--- src/rtl/bg_sequencer.sv ---
// bg_sequencer: frame-ticked single-channel ramp/hold background colour sequencer with a
// config handshake accepted only in IDLE and HOLD_LO.
module bg_sequencer #(
    parameter logic [3:0] STEP_DEFAULT = 4'd1,
    parameter logic [7:0] HOLD_DEFAULT = 8'd30
) (
    input  logic        clk,
    input  logic        reset,
    input  logic        vsync,
    input  logic        cfg_valid,
    output logic        cfg_ready,
    input  logic [3:0]  cfg_step,
    input  logic [7:0]  cfg_hold,
    input  logic [1:0]  cfg_chan,
    input  logic        freeze,
    output logic [23:0] pixel,
    output logic [1:0]  chan,
    output logic [2:0]  state
);
    typedef enum logic [2:0] {IDLE = 3'd0, RAMP_UP = 3'd1, HOLD_HI = 3'd2, RAMP_DOWN = 3'd3, HOLD_LO = 3'd4} state_t;

    state_t      state_q, state_d;
    logic [7:0]  lvl_q, lvl_d, cnt_q, cnt_d, hold_q, hold_d;
    logic [3:0]  step_q, step_d;
    logic [1:0]  chan_q, chan_d;
    logic        vs_q;
    logic        tick, xfer;
    logic [8:0]  stp, sum, diff;

    assign tick      = vsync & ~vs_q & ~freeze;
    assign cfg_ready = (state_q == IDLE) || (state_q == HOLD_LO);
    assign xfer      = cfg_valid & cfg_ready;
    assign stp       = {5'd0, (step_q == 4'd0) ? 4'd1 : step_q};
    assign sum       = {1'b0, lvl_q} + stp;
    assign diff      = {1'b0, lvl_q} - stp;
    assign pixel     = {(chan_q == 2'd0) ? lvl_q : 8'h00,
                        (chan_q == 2'd1) ? lvl_q : 8'h00,
                        (chan_q == 2'd2) ? lvl_q : 8'h00};
    assign chan      = chan_q;
    assign state     = state_q;

    always_comb begin
        state_d = state_q;
        lvl_d   = lvl_q;
        cnt_d   = cnt_q;
        chan_d  = chan_q;
        step_d  = step_q;
        hold_d  = hold_q;
        if (tick) begin
            case (state_q)
                IDLE: begin
                    lvl_d   = stp[7:0];
                    state_d = RAMP_UP;
                end
                RAMP_UP: begin
                    lvl_d = (sum >= 9'd255) ? 8'd255 : sum[7:0];
                    if (sum >= 9'd255) begin
                        cnt_d   = hold_q;
                        state_d = HOLD_HI;
                    end
                end
                HOLD_HI: begin
                    state_d = (cnt_q == 8'd0) ? RAMP_DOWN : HOLD_HI;
                    cnt_d   = (cnt_q == 8'd0) ? cnt_q : cnt_q - 8'd1;
                end
                RAMP_DOWN: begin
                    lvl_d = (diff[8] || diff == 9'd0) ? 8'd0 : diff[7:0];
                    if (diff[8] || diff == 9'd0) begin
                        cnt_d   = hold_q;
                        state_d = HOLD_LO;
                    end
                end
                HOLD_LO: begin
                    state_d = (cnt_q == 8'd0) ? RAMP_UP : HOLD_LO;
                    cnt_d   = (cnt_q == 8'd0) ? cnt_q : cnt_q - 8'd1;
                    chan_d  = (cnt_q != 8'd0) ? chan_q : (chan_q == 2'd2) ? 2'd0 : chan_q + 2'd1;
                end
                default: state_d = IDLE;
            endcase
        end
        // The tick above already used the old step/hold; the transfer only updates them.
        if (xfer) begin
            step_d = cfg_step;
            hold_d = cfg_hold;
            if (state_q == IDLE) chan_d = (cfg_chan == 2'd3) ? 2'd0 : cfg_chan;
        end
    end

    always_ff @(posedge clk or posedge reset) begin
        if (reset) begin
            state_q <= IDLE;
            lvl_q   <= 8'd0;
            cnt_q   <= 8'd0;
            chan_q  <= 2'd0;
            step_q  <= STEP_DEFAULT;
            hold_q  <= HOLD_DEFAULT;
            vs_q    <= 1'b1;
        end else begin
            state_q <= state_d;
            lvl_q   <= lvl_d;
            cnt_q   <= cnt_d;
            chan_q  <= chan_d;
            step_q  <= step_d;
            hold_q  <= hold_d;
            vs_q    <= vsync;
        end
    end
endmodule
--- config.mk ---
export PLATFORM = ihp-sg13g2
export DESIGN_NAME = bg_sequencer
export DESIGN_NICKNAME = d
export VERILOG_FILES = /design/src/rtl/bg_sequencer.sv
export SDC_FILE = /design/constraint.sdc
export NUM_CORES = 1
export LEC_CHECK = 0
export CORE_MARGIN = 20
export CORE_UTILIZATION = 55
export DETAILED_ROUTE_END_ITERATION = 7
export DONT_BUFFER_PORTS = 1
export PLACE_DENSITY = 0.72
export SLEW_MARGIN = 20
export SYNTH_ARGS = -nofsm -noshare
export SYNTH_HDL_FRONTEND = slang
export SYNTH_SLANG_ARGS = --single-unit
--- constraint.sdc ---
create_clock -name clk -period 1.95 [get_ports clk]
set_input_delay 0.0975 -clock clk [delete_from_list [all_inputs] [get_ports clk]]
set_output_delay 0.0975 -clock clk [all_outputs]
set_load 0.05 [all_outputs]
==> Word level (Yosys, flattened, before mapping) <==
Cells that the tools add are included.
{ "word_totals": {"register_bits": 34, "input_bits": 19} }
{ "op_classes": {"n_addsub": 4, "order_cmp": 1, "eq_ne": 10, "muxes": 23, "bitwise_logic": 5, "n_reduce_logical": 14} }
{ "ops": {"columns": ["op", "count"], "rows": [
  ["$mux 8", 8],
  ["$pmux 8 s3", 2],
  ["$pmux 3 s5", 1],
  ["$mux 2", 7],
  ["$add 8x4->9", 1],
  ["$ge 9x8->1 const B", 1],
  ["$logic_not 9->1", 1],
  ["$mux 3", 3],
  ["$sub 8x4->9", 1],
  ["$logic_not 8->1", 1],
  ["$reduce_bool 8->1", 1],
  ["$sub 8x1->8 const B", 1],
  ["$eq 3x2->1 const B", 2],
  ["$ne 2x2->1 const B", 3],
  ["$reduce_bool 3->1", 2],
  ["$reduce_and 5->1", 1],
  ["$eq 2x2->1 const B", 2],
  ["$logic_not 4->1", 1],
  ["$mux 4", 1],
  ["$and 1x1->1", 3],
  ["$eq 3x1->1 const B", 1],
  ["$eq 3x3->1 const B", 1],
  ["$logic_not 3->1", 1],
  ["$reduce_and 3->1", 1],
  ["other kinds (8)", 10]
]} }

==> Depth between registers and ports, before layout <==
Gate-level depths: netlist of the first run.
{ "depth": {"depth_word": 7, "mapped_depth": 12} }

==> Worst setup path before layout of the first run <==
Ideal clock, no wire load.
{ "synth_path": {"kind": "flip-flop to flip-flop", "from": "reg state_q[0] (netlist: state[0])", "to": "reg cnt_q[7]", "arrival_ns": 1.496, "setup_slack_ns": 0.326, "path_stages_with_launch": 10, "path_buffers": 2, "period_less_slack_ns": 1.624, "path_cell_list": "dfrbpq_1 nor2_1 nand2_1 nand2b_1 o21ai_1 and3_1 buf_8 buf_16 o21ai_1 a22oi_1"} }
{ "synth_between": {"elab_chain_cells": 4, "elab_cells_between_ends": 11, "cone_classes": "7 x eq/ne; 1 x mux; 3 x reduce/logical"} }
{ "synth_rtl": {"columns": ["item", "line_no", "text"], "rows": [
  ["start: declaration", "22", "state_t state_q, state_d;"],
  ["start signal: assignment", "99", "state_q <= state_d;"],
  ["$eq 3x3->1 / $eq 3x2->1 (equally long branches)", "50", "case (state_q)"],
  ["$reduce_or 2->1 (no line)", null, null],
  ["$ne 2x2->1 (no line) / $reduce_bool 3->1 (equally long branches)", null, null],
  ["$reduce_and 5->1 (no line)", null, null],
  ["end signal: assignment", "101", "cnt_q <= cnt_d;"],
  ["end: declaration", "23", "logic [7:0] lvl_q, lvl_d, cnt_q, cnt_d, hold_q, hold_d;"]
]} }
Parallel ways exist; a longest one is shown, timed or not.
A chain may end at the register's enable or synchronous reset.

==> Worst setup path after layout of the first run <==
{ "layout_path": {"from": "reg lvl_q[1]", "to": "reg lvl_q[6]"} }
{ "layout_between": {"elab_chain_cells": 5, "elab_cells_between_ends": 8, "cone_classes": "2 x add/sub; 1 x order compare; 3 x mux; 2 x reduce/logical"} }
{ "layout_rtl": {"columns": ["item", "line_no", "text"], "rows": [
  ["start: declaration", "23", null],
  ["start signal: assignment", "100", "lvl_q <= lvl_d;"],
  ["branches (longest 4 deep; another with $add 8x4->9)", null, null],
  ["$pmux 8 s3 (*)", "50", null]
]} }
Mark *: on every way between the ends.

==> metrics.md, run 1 <==
| Metric | Value |
|---|---|
| Worst vdd ir | `5.63 mV` |
| CP cell instances | `buf_2, nand2b_2, a221oi_1, buf_1, a221oi_1, buf_1, or2_1, a21oi_1, buf_2, o21ai_1, a21oi_1, a21o_1` |
| Crit path arrival time | `1.88 ns` |
| Core area | `0.00805 mm2` |
| Synth top area share | `35.1%` |
| Mapped Avg Cell Area | `13.9 um2` |
| Main combinational cell family by area after synthesis | `simple AND/OR/NAND/NOR gates` |
| Slew Limit Fails | `0` |
| Seq/Total Area, Yosys | `35.1%` |
| Initial Util | `58.9%` |
| Metal4 WL | `359 um` |
| CTS tree | `done` |
| Worst-Skew Late Latency | `0.23 ns` |
| Die height | `133 um` |
| Worst rel slew slack | `86.2%` |
| Startpoint class of the critical path | `register` |
| Clk slew on worst S/H paths | `0.04 ns` |
| Die ar. | `0.0177 mm2` |
| Maxcap violations | `0` |
| Synthesized Nets | `361` |
| Vias | `2,538` |
| DPL Wire Length | `7.29 mm` |
| Gr ovfl total | `0` |
| DRT iter0 DRCs | `115` |
| Cell Pwr Density | `514 mW/mm2` |
| Slowest Stage Delay on Critical Path | `0.25 ns` |
| Synth top area cells | `dfrbpq_1 35%, o21ai_1 6.7%, and2_1 6.3%` |
| Antenna cells | `0` |
| Synth unique cells | `33` |
| GP Congestion | `0.529` |
| Tapcells | `0` |
| NumNets Final | `408` |
| Hold Path Class | `in -> reg` |
| Wire length per cell | `24.3 um` |
| Metal3 wire len | `4.34 mm` |
| Chip width | `133 um` |
| Vias per inst | `6.46` |
| Synth Instances | `342` |
| Fin Setup TNS | `0 ns` |
| Synth warn | `1` |
| CP Class | `reg -> reg` |
| Status | `finished, final reports clean` |
| Largest net degree at the start of global routing | `9` |
| Number of global-route vias before repair | `2,508` |
| Worst Skew | `0.00407 ns` |
| Worst Path Required | `2.06 ns` |
| Total power | `2670 uW` |
| Area grow syn2layout | `9.56%` |
| RSZ-0062 raised after global routing | `no` |
| Post-DRT Antenna Nets | `0` |
| Static Leak | `0.203 uW` |
| CP max-delay cell | `a221oi_1` |
| Num Clock Sinks | `34` |
| Mux cell area share after synthesis | `4.59%` |
| Crit share post-route | `91.1%` |
| Max Fclk | `563 MHz` |
| Fin. Hold Viols | `0` |
| Setup violators final | `0` |
| Hold depth | `2` |
| Total CTS buffers | `9` |
| DRT Pass-1 Iters | `4` |
| Buffers on Ports | `0` |
| Commonest non-fill, non-tap cells in the layout | `41 x buf_1, 35 x o21ai_1, 34 x dfrbpq_1` |
| Simple-gate portion of the synthesized area | `29.9%` |
| Reg2reg start | `lvl_q[1]` |
| Longest Clk Path Bufs | `2` |
| Max-fanout violation count | `0` |
| Share of layout cells above drive strength 1 | `4.58%` |
| Area fraction in compound gates after synthesis | `18.8%` |
| Reg2reg setup slack | `0.17 ns` |
| Most common cell after layout, fill and taps aside | `buf_1` |
| Top-Level Pins | `49` |
| Final core occ | `64.6%` |
| Hold_ws | `0.0243 ns` |
| Tmin final | `1.78 ns` |
| Worst Setup End Kind | `register` |
| Synthesized cell area | `0.00475 mm2` |
| Area leader, netlist | `dfrbpq_1` |
| First-pass GRT wire length | `15.3 mm` |
| Root buf cell | `buf_4` |
| Final wirelength | `9.55 mm` |
| Hold Path End | `chan[0]` |
| Worst-Margin Slew | `0.345 ns` |
| Post-synth top flop | `dfrbpq_1` |
| HP Start | `cfg_chan[0]` |
| Post-synthesis xor/xnor area fraction | `3.67%` |
| Crit Reg-Reg Endpoint | `lvl_q[6]` |
| Crit Path Max Fanout | `7` |
| Placement Rows | `23` |
| Htree depth | `3` |
| FF+latch count, synth | `34` |
| Reg2Reg Depth | `12` |
| Initial antenna violation count | `0` |
| # DRC | `0` |
| Global Route Usage Sum | `7.62%` |
| Metal2 wire length | `4.84 mm` |
-- power breakdown --
part	internal, uW	switching, uW
sequential	1150	148
combinational	353	672
clock	178	174
total	1680	993
-- registers in the layout, summed over array words and instances (netlist names) --
signal  flops
cnt_q       8
hold_q      8
lvl_q       8
step_q      4
state       3
chan        2
vs_q        1
-- metal layers --
layer   part of all wire, %  GRT usage, %
Metal3                   45          12.1
Metal5                 0.13             0
Metal4                  3.8        0.0536
Metal2                   51          19.2
-- layout make-up --
type,count,area [um2]
clock buffer,9,131
clock inverter,6,32.7
fill,427,2850
inverter,17,92.5
multi-input combinational,267,2710
sequential,34,1670
timing repair buffer,60,572
-- critical path: cells and delay by family (launching register included) --
kind / cells / cell delay, ns
and+or+nand+nor: 2 / 0.15
DFF: 1 / 0.24
AOI/OAI and AO/OA: 6 / 0.74
buffers and inverters: 4 / 0.54
-- per-stage QoR --
step	worst slack (ns)	std cells	area [um2]
2_1_floorplan	0.326	342	4750
3_3_place_gp	0.150	360	4770
3_5_place_dp	0.105	360	4770
4_1_cts	0.0698	389	5160
5_1_grt	0.0324	393	5200
6_report	0.174	393	5200
-- logic make-up after synthesis --
logic type                count (synthesis)
DFF                                      34
buffers and inverters                    41
xor gates and xnor gates                 12
and+or+nand+nor                         156
AOI/OAI and AO/OA                        87
muxes                                    12
-- cell usage after synthesis, types with 11 or more instances --
| cell | number |
|---|---|
| o21ai_1 | 35 |
| dfrbpq_1 | 34 |
| and2_1 | 33 |
| nand2_1 | 28 |
| nor2_1 | 23 |
| a21oi_1 | 22 |
| inv_1 | 17 |
| a22oi_1 | 13 |
| buf_1 | 13 |
| mux2_1 | 12 |
| nand2b_1 | 11 |
| nand3_1 | 11 |
| nor3_1 | 11 |
-- what timing repair did --
action | 4_1_cts | 5_1_grt
hold buffers | 14 | 0
resized for setup | 0 | 3
setup buffers | 0 | 4
endpoints found under the setup margin | 0 | 12
endpoints found under the hold margin | 14 | 0
-- how the worst max path moves through the flow --
stage | start | end | slack, ns | cells after the start
3_5_place_dp | step_q[3] | cnt_q[0] | 0.10 | 9
6_report | lvl_q[1] | lvl_q[6] | 0.17 | 12
4_1_cts | step_q[3] | cnt_q[0] | 0.07 | 9
5_1_grt | lvl_q[1] | lvl_q[0] | 0.03 | 12
3_3_place_gp | step_q[3] | cnt_q[0] | 0.15 | 9
2_1_floorplan | state[0] | cnt_q[7] | 0.33 | 9
(Power assumes the default switching activity.)
==> run 2: changes to the inputs <==
==> constraint.sdc (replaced) <==
create_clock -name clk -period 1.95 [get_ports clk]
set_input_delay 0.585 -clock clk [delete_from_list [all_inputs] [get_ports clk]]
set_output_delay 0.585 -clock clk [all_outputs]
set_load 0.05 [all_outputs]
==> run 2 against run 1 <==
- hold slack better by 0.27 ns
- combinational power about the same
- cell area is 4.2% lower
- sequential power down 3%
- sequential share of layout area is 1.4 points higher
- largest power group unchanged
- first-iteration DRC count rose by 51%
- routed wire length shrank 2.6%
- clock skew grew 0.0034 ns
- via count fell by 1.5%
- power shrank 0.36%
- maximum frequency fell by 0.57%
- critical path depth is 2 lower
==> metrics.md, run 2 (synthesized netlist as in run 1, its figures left out) <==
| Metric | Value |
|---|---|
| Status | `finished, final reports clean (unchanged)` |
| Slowest Stage Delay on Critical Path | `0.24 ns (was 0.25 ns)` |
| Initial antenna violation count | `0 (unchanged)` |
| DRT Pass-1 Iters | `4 (unchanged)` |
| Worst-Margin Slew | `0.341 ns (was 0.345 ns)` |
| Area grow syn2layout | `5.01% (was 9.56%)` |
| Die height | `133 um (unchanged)` |
| Crit path arrival time | `1.88 ns (about the same)` |
| Tapcells | `0 (unchanged)` |
| Worst rel slew slack | `86.4% (was 86.2%)` |
| Vias per inst | `6.56 (was 6.46)` |
| Top-Level Pins | `49 (unchanged)` |
| Fin Setup TNS | `0 ns (unchanged)` |
| Root buf cell | `buf_4 (unchanged)` |
| Fin cells | `381 (was 393)` |
| Max-fanout violation count | `0 (unchanged)` |
| Antenna cells | `0 (unchanged)` |
| Crit Path Max Fanout | `6 (was 7)` |
| Core area | `0.00805 mm2 (unchanged)` |
| Share of layout cells above drive strength 1 | `4.72% (was 4.58%)` |
| DRT iter0 DRCs | `174 (was 115)` |
| Biggest registers after layout | `cnt_q (8), hold_q (8), lvl_q (8) (unchanged)` |
| CTS tree | `done (unchanged)` |
| Setup violators final | `0 (unchanged)` |
| Max Fclk | `560 MHz (was 563 MHz)` |
| Cell Pwr Density | `535 mW/mm2 (was 514 mW/mm2)` |
| CP cell instances | `buf_1, or2_1, a221oi_1, o21ai_1, a221oi_1, nand3b_1, and3_1, buf_1, o21ai_1, a22oi_1 (was buf_2, nand2b_2, a221oi_1, buf_1, a221oi_1, buf_1, or2_1, a21oi_1, buf_2, o21ai_1, a21oi_1, a21o_1)` |
| Crit share post-route | `91.6% (was 91.1%)` |
| First-pass GRT wire length | `15.0 mm (was 15.3 mm)` |
| Final wirelength | `9.30 mm (was 9.55 mm)` |
| Worst vdd ir | `4.91 mV (was 5.63 mV)` |
| Initial Util | `58.9% (unchanged)` |
| GP Congestion | `0.531 (was 0.529)` |
| DR top layer | `Metal4 (was Metal5)` |
| Commonest non-fill, non-tap cells in the layout | `42 x buf_1, 35 x o21ai_1, 34 x dfrbpq_1 (was 41 x buf_1, 35 x o21ai_1, 34 x dfrbpq_1)` |
| Most common cell after layout, fill and taps aside | `buf_1 (unchanged)` |
| # DRC | `0 (unchanged)` |
| Longest Clk Path Bufs | `2 (unchanged)` |
| Worst Skew | `0.00747 ns (was 0.00407 ns)` |
| Vias | `2,501 (was 2,538)` |
| Metal2 wire length | `4.69 mm (was 4.84 mm)` |
| RSZ-0062 raised after global routing | `no (unchanged)` |
| Total CTS buffers | `9 (unchanged)` |
| Cells after DPL | `365 (was 360)` |
| Metal3 wire len | `4.24 mm (was 4.34 mm)` |
| CP Class | `reg -> reg (unchanged)` |
| Die ar. | `0.0177 mm2 (unchanged)` |
| Htree depth | `3 (unchanged)` |
| Fin. Hold Viols | `0 (unchanged)` |
| Worst Path Required | `2.04 ns (was 2.06 ns)` |
| Gr ovfl total | `0 (unchanged)` |
| Worst Setup End Kind | `register (unchanged)` |
| Num Clock Sinks | `34 (unchanged)` |
| Startpoint class of the critical path | `register (unchanged)` |
| Placement Rows | `23 (unchanged)` |
| Tmin final | `1.79 ns (was 1.78 ns)` |
| DPL Wire Length | `7.36 mm (was 7.29 mm)` |
| Wire length per cell | `24.4 um (was 24.3 um)` |
| Hold Path Class | `reg -> reg (was in -> reg)` |
| Post-cts hold buffer count | `0 (was 14)` |
| Maxcap violations | `0 (unchanged)` |
| Number of global-route vias before repair | `2,469 (was 2,508)` |
| Worst-Skew Late Latency | `0.23 ns (about the same)` |
| CP max-delay cell | `dfrbpq_1 (was a221oi_1)` |
| Largest net degree at the start of global routing | `9 (unchanged)` |
| Buffers on Ports | `0 (unchanged)` |
| Chip width | `133 um (unchanged)` |
| Static Leak | `0.211 uW (was 0.203 uW)` |
| Metal4 WL | `372 um (was 359 um)` |
| Clk slew on worst S/H paths | `0.05 ns (was 0.04 ns)` |
| NumNets Final | `396 (was 408)` |
| Post-DRT Antenna Nets | `0 (unchanged)` |
| Global Route Usage Sum | `7.42% (was 7.62%)` |
| Slew Limit Fails | `0 (unchanged)` |
run 2: final timing paths:
path | start | to | slack (ns) | cells past startpoint
max reg2reg | lvl_q[1] | cnt_q[7] | 0.16 | 10
max | lvl_q[1] | cnt_q[7] | 0.16 | 10
min reg2reg | hold_q[0] | cnt_q[0] | 0.29 | 2
max in group asynchronous | reset | cnt_q[7] | 0.86 | 3
min in group asynchronous | reset | step_q[1] | 0.60 | 1
min | hold_q[0] | cnt_q[0] | 0.29 | 2
run 2: per-stage QoR:
step / setup slack (ns) / instance area [um2] / total power [uW] / hold slack, ns / util (%)
after floorplan: 0.103 / 4750 / 2120 / 0.263 / -
after global placement: 0.216 / 4810 / 2280 / 0.275 / 59.7
after detailed placement: 0.144 / 4810 / 2300 / 0.276 / 59.7
after CTS: 0.160 / 4970 / 2660 / 0.287 / 61.7
after global routing: 0.00789 / 4980 / 2820 / 0.313 / 61.9
final: 0.163 / 4980 / 2670 / 0.291 / 61.9
run 2: report_power, final:
group	total, uW	switching [uW]	internal [uW]
logic	1050	710	341
clock network	357	178	178
registers	1260	107	1150
total	2670	996	1670
run 2: layout make-up:
class	count	area, um2
multi-input combinational	267	2700
fill	435	3070
sequential	34	1670
clock buffer	9	131
timing repair buffer	48	359
clock inverter	6	32.7
inverter	17	92.5
run 2: per-layer routing:
metal	global-route usage, %	vias up
Metal5	0	-
Metal4	0.241	0
Metal2	18.4	1150
Metal3	11.9	66
Metal1	-	1285
run 2: critical path, delay by kind of cell (launching register included):
| family | cells | cell delay [ns] |
|---|---|---|
| buffers and inverters | 2 | 0.27 |
| AOI/OAI and AO/OA | 5 | 0.70 |
| DFF | 1 | 0.24 |
| and+or+nand+nor | 3 | 0.44 |
run 2: repair_timing:
action / in CTS / in global routing
resized for setup: 0 / 2
endpoints found under the setup margin: 0 / 4
setup buffers: 0 / 1
==> run 3: changes to the inputs <==
--- a/config.mk
+++ b/config.mk
@@ -5,11 +5,11 @@
 export SDC_FILE = /design/constraint.sdc
 export NUM_CORES = 1
 export LEC_CHECK = 0
+export BUFFER_PORTS_ARGS = -buffer_cell sg13g2_buf_2
 export CORE_MARGIN = 20
 export CORE_UTILIZATION = 55
 export DETAILED_ROUTE_END_ITERATION = 7
-export DONT_BUFFER_PORTS = 1
-export PLACE_DENSITY = 0.72
+export PLACE_DENSITY = 0.79
 export SLEW_MARGIN = 20
 export SYNTH_ARGS = -nofsm -noshare
 export SYNTH_HDL_FRONTEND = slang
==> run 3 against run 2 <==
- hold slack got worse by 0.0029 ns
- clock power about the same
- final cell count increased by 12%
- clock skew decreased by 0.0021 ns
==> metrics.md, run 3 (synthesized netlist as in run 1, its figures left out) <==
| Metric | Value |
|---|---|
| Worst Setup End Kind | `register (unchanged)` |
| Tapcells | `0 (unchanged)` |
| Chip width | `133 um (unchanged)` |
| Core area | `0.00805 mm2 (unchanged)` |
| Worst Skew | `0.00540 ns (was 0.00747 ns)` |
| CP Class | `reg -> reg (unchanged)` |
| Num Clock Sinks | `34 (unchanged)` |
| Post-cts hold buffer count | `0 (unchanged)` |
| Crit Reg-Reg Endpoint | `cnt_q[0] (was cnt_q[7])` |
| Post-DRT Antenna Nets | `0 (unchanged)` |
| Placement Rows | `23 (unchanged)` |
| Fin Setup TNS | `0 ns (unchanged)` |
| Reg2Reg Depth | `10 (unchanged)` |
| DRT Pass-1 Iters | `4 (unchanged)` |
| Metal3 wire len | `4.34 mm (was 4.24 mm)` |
| Final wirelength | `9.65 mm (was 9.30 mm)` |
| Biggest registers after layout | `cnt_q (8), hold_q (8), lvl_q (8) (unchanged)` |
| Hold depth | `2 (unchanged)` |
| Vias | `2,623 (was 2,501)` |
| Max-fanout violation count | `0 (unchanged)` |
| First-pass GRT wire length | `15.5 mm (was 15.0 mm)` |
| Crit share post-route | `90.6% (was 91.6%)` |
| Total CTS buffers | `9 (unchanged)` |
| Longest Clk Path Bufs | `2 (unchanged)` |
| # DRC | `0 (unchanged)` |
| Share of layout cells above drive strength 1 | `15.7% (was 4.72%)` |
| Crit Path Max Fanout | `6 (unchanged)` |
| Most common cell on crit path | `buf_1` |
| Hold_ws | `0.288 ns (was 0.291 ns)` |
| Worst vdd ir | `4.75 mV (was 4.91 mV)` |
| Gr ovfl total | `0 (unchanged)` |
| Global Route Usage Sum | `7.63% (was 7.42%)` |
| Crit path arrival time | `1.88 ns (about the same)` |
| CP cell instances | `buf_1, xnor2_1, nand3_1, a21o_1, a221oi_1, nand3b_1, and3_1, buf_1, mux2_1, a21oi_1 (was buf_1, or2_1, a221oi_1, o21ai_1, a221oi_1, nand3b_1, and3_1, buf_1, o21ai_1, a22oi_1)` |
| Slowest Stage Delay on Critical Path | `0.23 ns (was 0.24 ns)` |
| Die ar. | `0.0177 mm2 (unchanged)` |
| Tmin final | `1.77 ns (was 1.79 ns)` |
| Metal4 WL | `273 um (was 372 um)` |
| Commonest non-fill, non-tap cells in the layout | `55 x buf_2, 40 x buf_1, 35 x o21ai_1 (was 42 x buf_1, 35 x o21ai_1, 34 x dfrbpq_1)` |
| Most common cell after layout, fill and taps aside | `buf_2 (was buf_1)` |
| Area grow syn2layout | `14.1% (was 5.01%)` |
| RSZ-0062 raised after global routing | `no (unchanged)` |
| Startpoint class of the critical path | `register (unchanged)` |
| CP max-delay cell | `dfrbpq_1 (unchanged)` |
| Max Fclk | `566 MHz (was 560 MHz)` |
| Sequential Power Share | `45.5% (was 47.2%)` |
| Reg2reg start | `step_q[3] (was lvl_q[1])` |
| DPL Wire Length | `7.60 mm (was 7.36 mm)` |
| Top-Level Pins | `49 (unchanged)` |
| GP Congestion | `0.522 (was 0.531)` |
| Die height | `133 um (unchanged)` |
| CTS tree | `done (unchanged)` |
| Initial antenna violation count | `0 (unchanged)` |
| Worst-Skew Late Latency | `0.23 ns (about the same)` |
| Status | `finished, final reports clean (unchanged)` |
| Sw Pwr | `1010 uW (was 996 uW)` |
| Static Leak | `0.187 uW (was 0.211 uW)` |
| Worst rel slew slack | `88.1% (was 86.4%)` |
| HP Start | `hold_q[2] (was hold_q[0])` |
| Slew Limit Fails | `0 (unchanged)` |
| Clk slew on worst S/H paths | `0.04 ns (was 0.05 ns)` |
| NumNets Final | `443 (was 396)` |
| Maxcap violations | `0 (unchanged)` |
| Initial Util | `58.9% (unchanged)` |
| Worst-Margin Slew | `0.299 ns (was 0.341 ns)` |
| Worst Path Required | `2.06 ns (was 2.04 ns)` |
| Sw Share | `36.6% (was 37.4%)` |
| Setup violators final | `0 (unchanged)` |
| Htree depth | `3 (unchanged)` |
| Dpl cell area | `0.00524 mm2 (was 0.00481 mm2)` |
| Reg2reg setup slack | `0.18 ns (was 0.16 ns)` |
| Post-route cell area | `0.00541 mm2 (was 0.00498 mm2)` |
| Cell Pwr Density | `510 mW/mm2 (was 535 mW/mm2)` |
| Root buf cell | `buf_4 (unchanged)` |
| Wire length per cell | `22.5 um (was 24.4 um)` |
| Fin. Hold Viols | `0 (unchanged)` |
| Number of global-route vias before repair | `2,581 (was 2,469)` |
| CP bufs+invs | `2 (unchanged)` |
| Worst slack, placed | `0.127 ns (was 0.144 ns)` |
| Largest net degree at the start of global routing | `9 (unchanged)` |
| DRT iter0 DRCs | `114 (was 174)` |
| Crit path max-delay family | `simple AND/OR/NAND/NOR gates (was compound AO/OA/AOI/OAI gates)` |
| Metal2 wire length | `5.04 mm (was 4.69 mm)` |
| Clock share of power | `12.9% (was 13.4%)` |
| Logic pwr share | `41.6% (was 39.4%)` |
| Antenna cells | `0 (unchanged)` |
| Hold Path End | `hold_q[2] (was cnt_q[0])` |
| Buffers on Ports | `48 (was 0)` |
| Final core occ | `67.2% (was 61.9%)` |
| Int Pwr | `1750 uW (was 1670 uW)` |
| Setup WS post-layout | `0.184 ns (was 0.163 ns)` |
| Vias per inst | `6.13 (was 6.56)` |
| Hold Path Class | `reg -> reg (unchanged)` |
-- run 3: worst max path at each step --
stage	startpoint	end	slack, ns	cells after the start
after detailed placement	freeze	cnt_q[1]	0.13	9
after floorplan	freeze	cnt_q[7]	0.10	9
after global placement	freeze	cnt_q[5]	0.15	9
final	step_q[3]	cnt_q[0]	0.18	10
after global routing	lvl_q[0]	lvl_q[5]	0.04	10
after CTS	step_q[3]	cnt_q[4]	0.17	10
-- run 3: per-stage QoR --
stage	total power, uW	std cells
after floorplan	2120	342
after global placement	2370	412
after detailed placement	2400	412
after CTS	2770	427
after global routing	2920	428
final	2760	428
-- run 3: what timing repair did --
action                                  CTS  global route
endpoints found under the setup margin    0             4
gates resized for setup                   0             2
endpoints found under the hold margin     0             0
setup buffers                             0             1
-- run 3: area by class of cell --
class                   instances  area, um2
clock inverters                 6       32.7
flip-flops and latches         34       1670
clock buffers                   9        131
repair buffers                 95        789
inverters                      17       92.5
multi-input cells             267       2700
fillers                       446       2640
-- run 3: power groups by stage --
| stage | combinational (uW) | clock (uW) | sequential (uW) |
|---|---|---|---|
| 3_3_place_gp | 1110 | 0 | 1260 |
| 5_1_grt | 1250 | 398 | 1270 |
| 2_1_floorplan | 865 | 0 | 1260 |
| 4_1_cts | 1140 | 366 | 1260 |
| 3_5_place_dp | 1140 | 0 | 1270 |
| 6_report | 1150 | 355 | 1260 |
-- run 3: layer usage --
layer	share of wire (%)	global-route usage (%)	vias to the layer above
Metal5	0	0	-
Metal3	45	12.1	61
Metal1	-	-	1379
Metal4	2.8	0.107	0
Metal2	52	19.3	1183
-- run 3: tightest hold or removal path, cell delays in order, from the launching register on --
cell	delay [ns]
dfrbpq_1	0.18
nand2_1	0.04
o21ai_1	0.04
